`config.mk`:
```
export PLATFORM = ihp-sg13g2
export DESIGN_NAME = regfile_load_sequencer_flat
export DESIGN_NICKNAME = d
export VERILOG_FILES = /design/src/rtl/regfile_load_sequencer_if.sv /design/src/rtl/regfile_load_sequencer.sv /design/src/flat_wrapper.sv
export SDC_FILE = /design/constraint.sdc
export NUM_CORES = 1
export LEC_CHECK = 0
export ABC_AREA = 1
export BUFFER_PORTS_ARGS = -buffer_cell sg13g2_buf_2
export CORE_AREA = 24 24 105 108
export CTS_CLUSTER_SIZE = 5
export DETAILED_ROUTE_END_ITERATION = 6
export DIE_AREA = 0 0 129 132
export PLACE_DENSITY = 0.85
export SLEW_MARGIN = 20
export SYNTH_ARGS = -nofsm -noshare
export SYNTH_HDL_FRONTEND = slang
export SYNTH_SLANG_ARGS = --single-unit
```
`constraint.sdc`:
```
create_clock -name clk -period 1.7 [get_ports clk]
set_clock_uncertainty 0.15 [all_clocks]
set_input_delay 0.085 -clock clk [delete_from_list [all_inputs] [get_ports clk]]
set_output_delay 0.085 -clock clk [all_outputs]
set_load 0.01 [all_outputs]
```
`src/rtl/regfile_load_sequencer_if.sv`:
```
// regfile_load_sequencer_if: word-stream, sweep-control and register-file port bundle
interface regfile_load_sequencer_if;
   logic       in_valid;
   logic       in_ready;
   logic       in_sel;
   logic [7:0] in_data;
   logic       go;
   logic       bank;
   logic       abort;
   logic [2:0] WriteRegA;
   logic [3:0] WriteDataA;
   logic       WriteEnA;
   logic [3:0] WriteRegB;
   logic [7:0] WriteDataB;
   logic       WriteEnB;
   logic [2:0] ReadRegA1;
   logic [2:0] ReadRegA2;
   logic [3:0] ReadRegB;
   logic       start;
   logic       busy;
   logic       done;
   logic       a_loaded;
   logic       b_loaded;
   modport master (
      output in_valid, in_sel, in_data, go, bank, abort,
      input  in_ready, WriteRegA, WriteDataA, WriteEnA, WriteRegB, WriteDataB, WriteEnB,
      input  ReadRegA1, ReadRegA2, ReadRegB, start, busy, done, a_loaded, b_loaded
   );
   modport slave (
      input  in_valid, in_sel, in_data, go, bank, abort,
      output in_ready, WriteRegA, WriteDataA, WriteEnA, WriteRegB, WriteDataB, WriteEnB,
      output ReadRegA1, ReadRegA2, ReadRegB, start, busy, done, a_loaded, b_loaded
   );
endinterface

```
`src/rtl/regfile_load_sequencer.sv`:
```
// regfile_load_sequencer: loads words into register files A/B and runs read sweeps for the datapath
module regfile_load_sequencer #(
   parameter int SWEEP_LEN = 8
) (
   input logic clk,
   input logic rst,
   regfile_load_sequencer_if.slave bus
);
   typedef enum logic [1:0] {IDLE, PREP, SWEEP, DONE} state_t;
   state_t     state, stateNext;
   logic [2:0] ptrA, k, kNext;
   logic [3:0] ptrB;
   logic       bankL, accept, wrA, wrB;
   assign bus.in_ready = (state == IDLE) & ~rst;
   assign accept = bus.in_valid & bus.in_ready;
   assign wrA = accept & ~bus.in_sel;
   assign wrB = accept & bus.in_sel;
   // Next state and the sweep index shown in the next cycle (0 whenever not sweeping)
   always_comb begin
      stateNext = state;
      kNext = '0;
      case (state)
         IDLE:  stateNext = bus.go ? PREP : IDLE;
         PREP:  stateNext = SWEEP;
         SWEEP: begin
            if (bus.abort) stateNext = IDLE;
            else if (k == 3'(SWEEP_LEN - 1)) stateNext = DONE;
            else kNext = k + 3'd1;
         end
         DONE:  stateNext = IDLE;
      endcase
   end
   // State register and sweep index
   always_ff @(posedge clk) begin
      if (rst) begin
         state <= IDLE;
         k <= '0;
      end else begin
         state <= stateNext;
         k <= kNext;
      end
   end
   // Write side: one-cycle write strobes, auto-incrementing pointers, sticky loaded flags
   always_ff @(posedge clk) begin
      if (rst) begin
         ptrA <= '0;
         ptrB <= '0;
         bus.WriteRegA <= '0;
         bus.WriteDataA <= '0;
         bus.WriteEnA <= 1'b0;
         bus.WriteRegB <= '0;
         bus.WriteDataB <= '0;
         bus.WriteEnB <= 1'b0;
         bus.a_loaded <= 1'b0;
         bus.b_loaded <= 1'b0;
      end else begin
         bus.WriteEnA <= wrA;
         bus.WriteEnB <= wrB;
         if (wrA) begin
            bus.WriteRegA <= ptrA;
            bus.WriteDataA <= bus.in_data[3:0];
            ptrA <= ptrA + 3'd1;
            bus.a_loaded <= bus.a_loaded | (ptrA == 3'd7);
         end
         if (wrB) begin
            bus.WriteRegB <= ptrB;
            bus.WriteDataB <= bus.in_data;
            ptrB <= ptrB + 4'd1;
            bus.b_loaded <= bus.b_loaded | (ptrB == 4'd15);
         end
      end
   end
   // Read side: outputs reflect the state being entered so they line up with it
   always_ff @(posedge clk) begin
      if (rst) begin
         bankL <= 1'b0;
         bus.start <= 1'b0;
         bus.busy <= 1'b0;
         bus.done <= 1'b0;
         bus.ReadRegA1 <= '0;
         bus.ReadRegA2 <= '0;
         bus.ReadRegB <= '0;
      end else begin
         if (state == IDLE && bus.go) bankL <= bus.bank;
         bus.start <= stateNext == SWEEP;
         bus.busy <= stateNext != IDLE;
         bus.done <= stateNext == DONE;
         bus.ReadRegA1 <= stateNext == SWEEP ? kNext : 3'd0;
         bus.ReadRegA2 <= stateNext == SWEEP ? 3'd7 - kNext : 3'd0;
         bus.ReadRegB <= stateNext == SWEEP ? {(state == IDLE) ? bus.bank : bankL, kNext} : 4'd0;
      end
   end
endmodule

```
`src/flat_wrapper.sv`:
```
// flat-port wrapper written by rule: the top's interface ports become plain ports
module regfile_load_sequencer_flat 
#(
   parameter int SWEEP_LEN = 8
)
  (clk, rst, bus_in_valid, bus_in_sel, bus_in_data, bus_go, bus_bank, bus_abort, bus_in_ready, bus_WriteRegA, bus_WriteDataA, bus_WriteEnA, bus_WriteRegB, bus_WriteDataB, bus_WriteEnB, bus_ReadRegA1, bus_ReadRegA2, bus_ReadRegB, bus_start, bus_busy, bus_done, bus_a_loaded, bus_b_loaded);
  regfile_load_sequencer_if bus_i ();
  input logic clk;
  input logic rst;
  input wire logic [$bits(bus_i.in_valid)-1:0] bus_in_valid;
  input wire logic [$bits(bus_i.in_sel)-1:0] bus_in_sel;
  input wire logic [$bits(bus_i.in_data)-1:0] bus_in_data;
  input wire logic [$bits(bus_i.go)-1:0] bus_go;
  input wire logic [$bits(bus_i.bank)-1:0] bus_bank;
  input wire logic [$bits(bus_i.abort)-1:0] bus_abort;
  output wire logic [$bits(bus_i.in_ready)-1:0] bus_in_ready;
  output wire logic [$bits(bus_i.WriteRegA)-1:0] bus_WriteRegA;
  output wire logic [$bits(bus_i.WriteDataA)-1:0] bus_WriteDataA;
  output wire logic [$bits(bus_i.WriteEnA)-1:0] bus_WriteEnA;
  output wire logic [$bits(bus_i.WriteRegB)-1:0] bus_WriteRegB;
  output wire logic [$bits(bus_i.WriteDataB)-1:0] bus_WriteDataB;
  output wire logic [$bits(bus_i.WriteEnB)-1:0] bus_WriteEnB;
  output wire logic [$bits(bus_i.ReadRegA1)-1:0] bus_ReadRegA1;
  output wire logic [$bits(bus_i.ReadRegA2)-1:0] bus_ReadRegA2;
  output wire logic [$bits(bus_i.ReadRegB)-1:0] bus_ReadRegB;
  output wire logic [$bits(bus_i.start)-1:0] bus_start;
  output wire logic [$bits(bus_i.busy)-1:0] bus_busy;
  output wire logic [$bits(bus_i.done)-1:0] bus_done;
  output wire logic [$bits(bus_i.a_loaded)-1:0] bus_a_loaded;
  output wire logic [$bits(bus_i.b_loaded)-1:0] bus_b_loaded;
  assign bus_i.in_valid = bus_in_valid;
  assign bus_i.in_sel = bus_in_sel;
  assign bus_i.in_data = bus_in_data;
  assign bus_i.go = bus_go;
  assign bus_i.bank = bus_bank;
  assign bus_i.abort = bus_abort;
  assign bus_in_ready = bus_i.in_ready;
  assign bus_WriteRegA = bus_i.WriteRegA;
  assign bus_WriteDataA = bus_i.WriteDataA;
  assign bus_WriteEnA = bus_i.WriteEnA;
  assign bus_WriteRegB = bus_i.WriteRegB;
  assign bus_WriteDataB = bus_i.WriteDataB;
  assign bus_WriteEnB = bus_i.WriteEnB;
  assign bus_ReadRegA1 = bus_i.ReadRegA1;
  assign bus_ReadRegA2 = bus_i.ReadRegA2;
  assign bus_ReadRegB = bus_i.ReadRegB;
  assign bus_start = bus_i.start;
  assign bus_busy = bus_i.busy;
  assign bus_done = bus_i.done;
  assign bus_a_loaded = bus_i.a_loaded;
  assign bus_b_loaded = bus_i.b_loaded;
  regfile_load_sequencer #(.SWEEP_LEN(SWEEP_LEN)) u_core (.clk(clk), .rst(rst), .bus(bus_i));
endmodule
```
==> reports/summary.txt, run 1 <==
LEAKAGE -> 135.3 nW
GR Util All Layers -> 0.05616
CP delay by family, top -> buffers and inverters
Crit path cell chain -> dlygate4sd3_1, buf_2, inv_2, nand3_1, nor2_1, buf_1, a21oi_1, nor2_1
Critical Path Fanout Max -> 8
Crit Path Class -> in -> reg
Beginning of the critical path -> rst
Site Rows -> 21
CTS buffer count -> 9
Skew-Pair Late Insertion Delay -> 230 ps
CP Capture Type -> flip-flop
RSZ-0062 raised after global routing -> false
Die Y -> 132 um
Status -> complete, no violations
Metal3 routed WL -> 2669 um
Syn Area/Cell -> 18.00 um^2
Routed vias/inst -> 4.761
Post-route antenna net violation count -> 0
Initial antenna violation count -> 0
CTS H-tree depth -> 3
Actual slew at the worst max-slew pin -> 388.7 ps
Peak supply drop -> 0.004025 V
Mapped cell area -> 3582 um^2
Initial detailed-routing violation count -> 72
Reg-to-Reg Start -> u_core.state[0]
Fin Setup TNS -> 0 ps
Worst slew margin -> 0.8450
Initial DRT Pass Iterations -> 4
Max-fanout violation count -> 0
Seq/Total Area, Yosys -> 0.6292
CP bufs+invs -> 4
CTS tree -> done
GP Congestion -> 0.4840
DRC errors left -> 0
Seq cells post-synth -> 46
CP most frequent cell -> nor2_1
Routed via count -> 1514
Ys Warns -> 1
First-pass GRT wire length -> 10390 um
Commonest non-fill, non-tap cell in the layout -> buf_2
Antenna diodes -> 0
Tcrit/Tclk final -> 0.8709
Clock transition at the registers of the reported paths -> 50 ps
Final Max Tran Viols -> 0
Most frequent cells in the layout -> 51 x buf_2, 49 x nand2_1, 46 x dfrbpq_1, 46 x tiehi, 28 x a21oi_1
Total Wirelength -> 6742 um
Number of global-route vias before repair -> 1602
DR WL/cell -> 21.20 um
HP Start -> bus_in_valid
Synth cell types -> 23
Core area -> 6401 um^2
Count of input and output buffers -> 51
Design Area, Final -> 4678 um^2
Crit start category -> primary input
Largest net degree at the start of global routing -> 9
Tmin final -> 1481 ps
Share of post-route cells with drive strength above 1 -> 0.2327
CTS max path bufs -> 2
Crit-path max cell delay -> 370 ps
Critical Path RT -> 1650 ps
IO Pins -> 52
HPWL Detailed -> 5256 um
Syn Inst Count -> 199
Pwr/cell area -> 436.3 nW/um^2
Max frequency -> 675.4 MHz
Placed inst area -> 4307 um^2
WL Metal4 -> 73 um
# setup viols final -> 0
Initial core utilization -> 0.5595
Max_cap viols -> 0
Tapcell count -> 0
Metal2 wire length -> 3998 um
Root Buffer -> buf_4
Hold Vio Cnt, Final -> 0
Critical path arrival -> 1430 ps
CTS Sinks -> 46
GR Overflow Total -> 0
Full die area -> 17030 um^2
Die W -> 129 um
Filler Cell Count -> 284
Layout net count -> 333
Slowest cell on crit path -> dlygate4sd3_1
Worst hold-check path type -> in -> reg
Area grow syn2layout -> 30.60%
## per-stage QoR
| stage | total power, mW | utilization | instances | setup slack, ps | hold slack, ps |
|---|---|---|---|---|---|
| after CTS | 2.048 | 0.7307 | 318 | 225.6 | 43.35 |
| after global placement | 1.615 | 0.6729 | 293 | 381.6 | 111.2 |
| after detailed placement | 1.618 | 0.6729 | 293 | 317.6 | 115.0 |
| after global routing | 2.100 | 0.7307 | 318 | 110.9 | 52.68 |
| final | 2.041 | 0.7307 | 318 | 219.5 | 55.10 |
| after floorplan | 1.579 | - | 244 | 620.8 | 38.21 |
## tightest hold or removal path: stages
cell	delay, ps
buf_2	70
nand3_1	90
nor3_1	50
nor2b_1	70
nor2_1	40
## timing repair
item	CTS	global route
hold endpoints to repair	24	0
resized for setup	0	0
setup buffers	0	0
hold buffers	14	0
## layer usage
layer | part of all wire | vias to the layer above | track usage
Metal5 | 0 | - | 0
Metal2 | 0.59 | 638 | 0.1556
Metal3 | 0.40 | 12 | 0.07610
Metal1 | - | 864 | -
Metal4 | 0.011 | 0 | 0.001072
## path summary, 6_finish.rpt
kind                         end  slack [ps]  depth (start not counted)
max          u_core.bus.a_loaded         220                          8
min               u_core.ptrB[3]          60                          5
max reg2reg  u_core.bus.a_loaded         270                          6
min reg2reg         u_core.bankL         150                          2
## flip-flops by register name, summed over array words and instances (netlist names)
name / flops
u_core.bus.WriteDataB: 8
u_core.bus.ReadRegA2: 3
u_core.bus.WriteEnB: 1
u_core.bankL: 1
u_core.bus.WriteEnA: 1
u_core.bus.a_loaded: 1
u_core.bus.start: 1
u_core.state: 2
u_core.bus.WriteRegB: 4
u_core.k: 3
u_core.bus.done: 1
u_core.bus.b_loaded: 1
u_core.ptrA: 3
u_core.bus.busy: 1
u_core.bus.ReadRegB: 4
u_core.bus.WriteRegA: 3
u_core.bus.WriteDataA: 4
u_core.ptrB: 4
## power breakdown
group / internal (mW) / switching, mW
Sequential: 1.49 / 0.00854
Clock: 0.198 / 0.222
Combinational: 0.0513 / 0.0674
Total: 1.74 / 0.298
## logic make-up after synthesis
| logic type | count (synthesis) | share of synthesized area |
|---|---|---|
| other cells | 1 | 0.002026 |
| xor+xnor | 4 | 0.01621 |
| simple gates | 93 | 0.2107 |
| flops | 46 | 0.6292 |
| buf+inv | 22 | 0.05370 |
| compound gates | 33 | 0.08815 |
## area by class of cell
type                    instances  area (um^2)  area share
repair buffers                 75        763.9      0.1633
clock inverters                 2        10.89    0.002327
inverters                      10        56.25     0.01202
clock buffers                   9        130.6     0.02793
multi-input cells             130         1129      0.2413
tie cells                      46        333.8     0.07137
flip-flops and latches         46         2253      0.4818
## cell usage after synthesis
library cell,number,area [um^2]
xor2_1,2,29.03
nand2_1,49,355.6
o21ai_1,2,18.14
tiehi,1,7.258
buf_2,1,9.072
nand3b_1,1,12.70
a21oi_1,28,254.0
nand2_2,8,87.09
nor2b_1,4,36.29
dfrbpq_1,46,2253
nor3_1,6,54.43
xnor2_1,2,29.03
buf_8,2,47.17
inv_2,1,7.258
nand3_1,3,27.22
nand4_1,2,21.77
inv_1,9,48.99
and2_1,4,36.29
buf_1,7,50.80
a21oi_2,3,43.55
nor2_1,14,101.6
buf_4,2,29.03
nor2_2,2,21.77
Note: power is estimated with default switching activity, not from simulation.
==> run 2, diff against run 1 <==
--- a/config.mk
+++ b/config.mk
@@ -7,11 +7,11 @@
 export LEC_CHECK = 0
 export ABC_AREA = 1
 export BUFFER_PORTS_ARGS = -buffer_cell sg13g2_buf_2
-export CORE_AREA = 24 24 105 108
+export CORE_AREA = 24 24 145 148
 export CTS_CLUSTER_SIZE = 5
 export DETAILED_ROUTE_END_ITERATION = 6
-export DIE_AREA = 0 0 129 132
-export PLACE_DENSITY = 0.85
+export DIE_AREA = 0 0 169 172
+export PLACE_DENSITY = 0.44
 export SLEW_MARGIN = 20
 export SYNTH_ARGS = -nofsm -noshare
 export SYNTH_HDL_FRONTEND = slang
==> run 2 against run 1 <==
Against the previous run: via count is 0.86% higher; cell area is 0.89% higher; setup slack worse by 56 ps; largest cell class unchanged; fmax is 3.7% lower; utilization is 41 points lower; critical path type unchanged; sequential share of layout area is 0.43 points lower; critical endpoint is now u_core.bus.WriteDataA[3]; non-clock buffer count is 3 higher; total power is 0.59% higher.
==> reports/summary.txt, run 2 (same netlist as run 1, synthesis figures left out) <==
Most frequent cells in the layout -> 51 x buf_2, 49 x nand2_1, 46 x dfrbpq_1, 46 x tiehi, 28 x a21oi_1
Reg-to-Reg Start -> u_core.state[0]
First-pass GRT wire length -> 11070 um
Initial core utilization -> 0.2448
Share of post-route cells with drive strength above 1 -> 0.2368
Count of input and output buffers -> 51
Hold slack -> 27.70 ps
Worst slew margin -> 0.8393
Area taken by multi-input logic gates -> 1132 um^2
GR Overflow Total -> 0
CTS max path bufs -> 2
LEAKAGE -> 632.2 nW
Register-to-Register Path Depth -> 6
Filler Cell Count -> 1000
Die W -> 169 um
Tapcell count -> 0
Antenna diodes -> 0
Skew-Pair Late Insertion Delay -> 230 ps
Initial antenna violation count -> 0
Status -> complete, no violations
Setup bufs post-CTS -> 0
RSZ-0062 raised after global routing -> false
Full die area -> 29070 um^2
Tmin final -> 1537 ps
Critical Path Fanout Max -> 8
Number of global-route vias before repair -> 1676
DR WL/cell -> 22.34 um
Fin Setup TNS -> 0 ps
CTS H-tree depth -> 3
Clock transition at the registers of the reported paths -> 40 ps
Critical Path End -> u_core.bus.WriteDataA[3]
Initial detailed-routing violation count -> 49
Site Rows -> 32
Routed via count -> 1527
Core area -> 14630 um^2
Worst R2R Setup Slack -> 240 ps
CP Capture Type -> flip-flop
Initial DRT Pass Iterations -> 4
Beginning of the critical path -> rst
CTS tree -> done
GP Congestion -> 0.4815
Max_cap viols -> 0
Max frequency -> 650.6 MHz
Actual slew at the worst max-slew pin -> 403.0 ps
Die Y -> 172 um
Max reg flops -> 8
CTS Sinks -> 46
Pwr/cell area -> 435.0 nW/um^2
Peak supply drop -> 0.004341 V
Final Max Tran Viols -> 0
Area grow syn2layout -> 31.76%
Root Buffer -> buf_4
Max-fanout violation count -> 0
CTS buffer count -> 9
Hold Vio Cnt, Final -> 0
GR Util All Layers -> 0.03542
Crit start category -> primary input
Total Wirelength -> 7170 um
IO Pins -> 52
Critical path arrival -> 1490 ps
Biggest register -> u_core.bus.WriteDataB
Routed vias/inst -> 4.757
# setup viols final -> 0
Commonest non-fill, non-tap cell in the layout -> buf_2
Layout net count -> 336
HPWL Detailed -> 5642 um
Worst hold-check path type -> in -> reg
R2R Path End -> u_core.bus.WriteDataA[3]
DRC errors left -> 0
Sequential Area -> 2253 um^2
Tcrit/Tclk final -> 0.9041
Crit Path Class -> in -> reg
Largest net degree at the start of global routing -> 9
Critical Path RT -> 1660 ps
Post-route antenna net violation count -> 0
[run 2: routing by layer]
layer | global-route usage | routed length, um
Metal2 | 0.08675 | 4060
Metal3 | 0.05830 | 3086
Metal4 | 0 | 23
Metal5 | 0 | 0
[run 2: final cells by class]
cell class | count | area share
sequential | 46 | 0.4775
inverter | 10 | 0.01192
clock buffer | 9 | 0.02768
tie | 46 | 0.07074
timing repair buffer | 78 | 0.1699
multi-input combinational | 130 | 0.2399
clock inverter | 2 | 0.002307
[run 2: how the worst min path moves through the flow]
| stage | start | endpoint | slack (ps) | cells after the start |
|---|---|---|---|---|
| finish | bus_in_valid | u_core.bus.WriteDataA[3] | 30 | 4 |
| global route | bus_in_valid | u_core.bus.WriteDataA[3] | 30 | 4 |
| CTS | bus_in_valid | u_core.bus.WriteDataA[3] | 20 | 4 |
| detailed placement | bus_in_data[4] | u_core.bus.WriteDataB[4] | 120 | 3 |
| global placement | bus_in_data[7] | u_core.bus.WriteDataB[7] | 110 | 3 |
| floorplan | bus_in_data[0] | u_core.bus.WriteDataB[0] | 40 | 2 |
[run 2: critical path, stage by stage]
cell,delay [ps]
dlygate4sd3_1,360
buf_2,130
inv_2,90
nand3_1,170
nor2_2,150
nand2_1,70
dlygate4sd3_1,390
a21oi_1,60
[run 2: where the power goes]
part | switching [mW] | internal [mW] | total [mW]
clock | 0.232 | 0.198 | 0.430
combinational | 0.0677 | 0.0532 | 0.121
sequential | 0.00868 | 1.49 | 1.50
[run 2: repair_timing]
action / CTS / global route
hold buffers: 15 / 0
gates resized for setup: 0 / 1
setup endpoints to repair: 0 / 1
endpoints found under the hold margin: 25 / 0
[run 2: stage by stage]
stage	area, um^2	power, mW	cells	setup slack (ps)	util
6_report	4719	2.053	321	163.1	0.3225
5_1_grt	4719	2.128	321	34.42	0.3225
4_1_cts	4716	2.077	321	78.56	0.3223
3_5_place_dp	4329	1.623	295	304.3	0.2959
3_3_place_gp	4329	1.623	295	336.1	0.2959
2_1_floorplan	3908	1.579	244	620.8	-
==> run 3, diff against run 2 <==
--- a/config.mk
+++ b/config.mk
@@ -11,7 +11,6 @@
 export CTS_CLUSTER_SIZE = 5
 export DETAILED_ROUTE_END_ITERATION = 6
 export DIE_AREA = 0 0 169 172
-export PLACE_DENSITY = 0.44
 export SLEW_MARGIN = 20
 export SYNTH_ARGS = -nofsm -noshare
 export SYNTH_HDL_FRONTEND = slang
==> run 3 against run 2 <==
Against the previous run: wire length is 1.1% lower; hold slack better by 110 ps; final cell count stayed put; total power is essentially flat; fmax increased by 2.1%; largest power group unchanged.
==> reports/summary.txt, run 3 (same netlist as run 1, synthesis figures left out) <==
Max_cap viols -> 0
Max reg flops -> 8
GRT Metal4 Usage -> 0
Post-cts resize count -> 0
Full die area -> 29070 um^2
DR WL/cell -> 22.10 um
Final Non-Filler Cells -> 321
Post-route antenna net violation count -> 0
Root Buffer -> buf_4
Actual slew at the worst max-slew pin -> 262.1 ps
Biggest register -> u_core.bus.WriteDataB
Fin util -> 0.3224
Initial antenna violation count -> 0
Core area -> 14630 um^2
GP Congestion -> 0.4975
Antenna diodes -> 0
CTS Sinks -> 46
Total Wirelength -> 7094 um
CTS max path bufs -> 2
GR Util Metal2 -> 0.08802
CTS H-tree depth -> 3
Placed inst area -> 4315 um^2
Commonest non-fill, non-tap cell in the layout -> buf_2
Die W -> 169 um
Critical Path RT -> 1650 ps
Critical path arrival -> 1460 ps
Area grow syn2layout -> 31.71%
Metal3 GRT Util -> 0.05662
Tcrit/Tclk final -> 0.8853
Crit start category -> primary input
RSZ-0062 raised after global routing -> false
Critical Path Fanout Max -> 8
Initial detailed-routing violation count -> 49
Initial DRT Pass Iterations -> 4
Most frequent cells in the layout -> 51 x buf_2, 49 x nand2_1, 46 x dfrbpq_1, 46 x tiehi, 28 x a21oi_1
Fin Setup TNS -> 0 ps
Worst slew margin -> 0.8955
Number of global-route vias before repair -> 1613
Final worst slack -> 195.0 ps
Dpl ws -> 322.3 ps
Hold Vio Cnt, Final -> 0
Pwr/cell area -> 434.8 nW/um^2
DRC errors left -> 0
Status -> complete, no violations
Routed vias/inst -> 4.773
CTS tree -> done
GRT busiest layer -> Metal2
Max-fanout violation count -> 0
DP Cell Count -> 294
IO Pins -> 52
Crit Path Class -> in -> reg
First-pass GRT wire length -> 10800 um
Worst hold-check path type -> reg -> reg
Skew-Pair Late Insertion Delay -> 230 ps
LEAKAGE -> 631.5 nW
Initial core utilization -> 0.2448
Layout net count -> 336
CTS buffer count -> 9
Largest net degree at the start of global routing -> 9
Final Max Tran Viols -> 0
Count of input and output buffers -> 51
Clock transition at the registers of the reported paths -> 40 ps
Design Area, Final -> 4717 um^2
Setup bufs post-CTS -> 0
Site Rows -> 32
GR Util All Layers -> 0.03521
Share of post-route cells with drive strength above 1 -> 0.2305
Max frequency -> 664.4 MHz
# setup viols final -> 0
HPWL Detailed -> 5737 um
Routed via count -> 1532
Filler Cell Count -> 992
CP Capture Type -> flip-flop
Die Y -> 172 um
Tapcell count -> 0
Tmin final -> 1505 ps
Peak supply drop -> 0.004149 V
GR Overflow Total -> 0
[run 3: cell types whose count changed in the layout (fill, tap and decap cells not counted)]
cell / before / now
buf_4: 10 / 9
dlygate4sd3_1: 15 / 16
nor2_1: 13 / 14
nor2_2: 3 / 2
[run 3: through the flow]
stage          hold slack [ps]  total power [mW]
2_1_floorplan            38.21             1.579
6_report                 142.7             2.051
5_1_grt                  174.3             2.133
3_3_place_gp             114.9             1.619
3_5_place_dp             119.9             1.621
4_1_cts                  147.5             2.076
[run 3: worst max-delay path: stages]
cell	delay (ps)
dlygate4sd3_1	360
buf_2	120
inv_2	50
nand3_1	140
nor2_1	180
nand2_1	70
dlygate4sd3_1	390
a21oi_1	60
[run 3: worst paths after layout]
path                            slack [ps]                        to  cells after the start           startpoint
worst max-delay path                   190  u_core.bus.WriteDataA[2]                      8                  rst
worst min-delay path                   140       u_core.bus.a_loaded                      2  u_core.bus.a_loaded
worst max register to register         190  u_core.bus.WriteDataA[2]                      6      u_core.state[0]
worst min register to register         140       u_core.bus.a_loaded                      2  u_core.bus.a_loaded
[run 3: cell type report]
class                           instances  area (um^2)  area share
Clock inverter                          2        10.89    0.002308
Sequential cell                        46         2253      0.4777
Clock buffer                            9        130.6     0.02769
Inverter                               10        56.25     0.01192
Tie cell                               46        333.8     0.07077
Timing Repair Buffer                   78        803.8      0.1704
Multi-Input combinational cell        130         1129      0.2392
[run 3: per-layer routing]
layer | wire length, um | share of wire
Metal5 | 0 | 0
Metal4 | 77 | 0.011
Metal3 | 3028 | 0.43
Metal2 | 3989 | 0.56
[run 3: what timing repair did]
item | CTS | global route
hold buffers | 16 | 0
hold endpoints to repair | 20 | 0
endpoints found under the setup margin | 0 | 0
[run 3: report_power, final]
| group | total, mW | internal, mW | switching [mW] |
|---|---|---|---|
| Combinational | 0.121 | 0.0540 | 0.0673 |
| Clock | 0.428 | 0.198 | 0.230 |
| Sequential | 1.50 | 1.49 | 0.00870 |
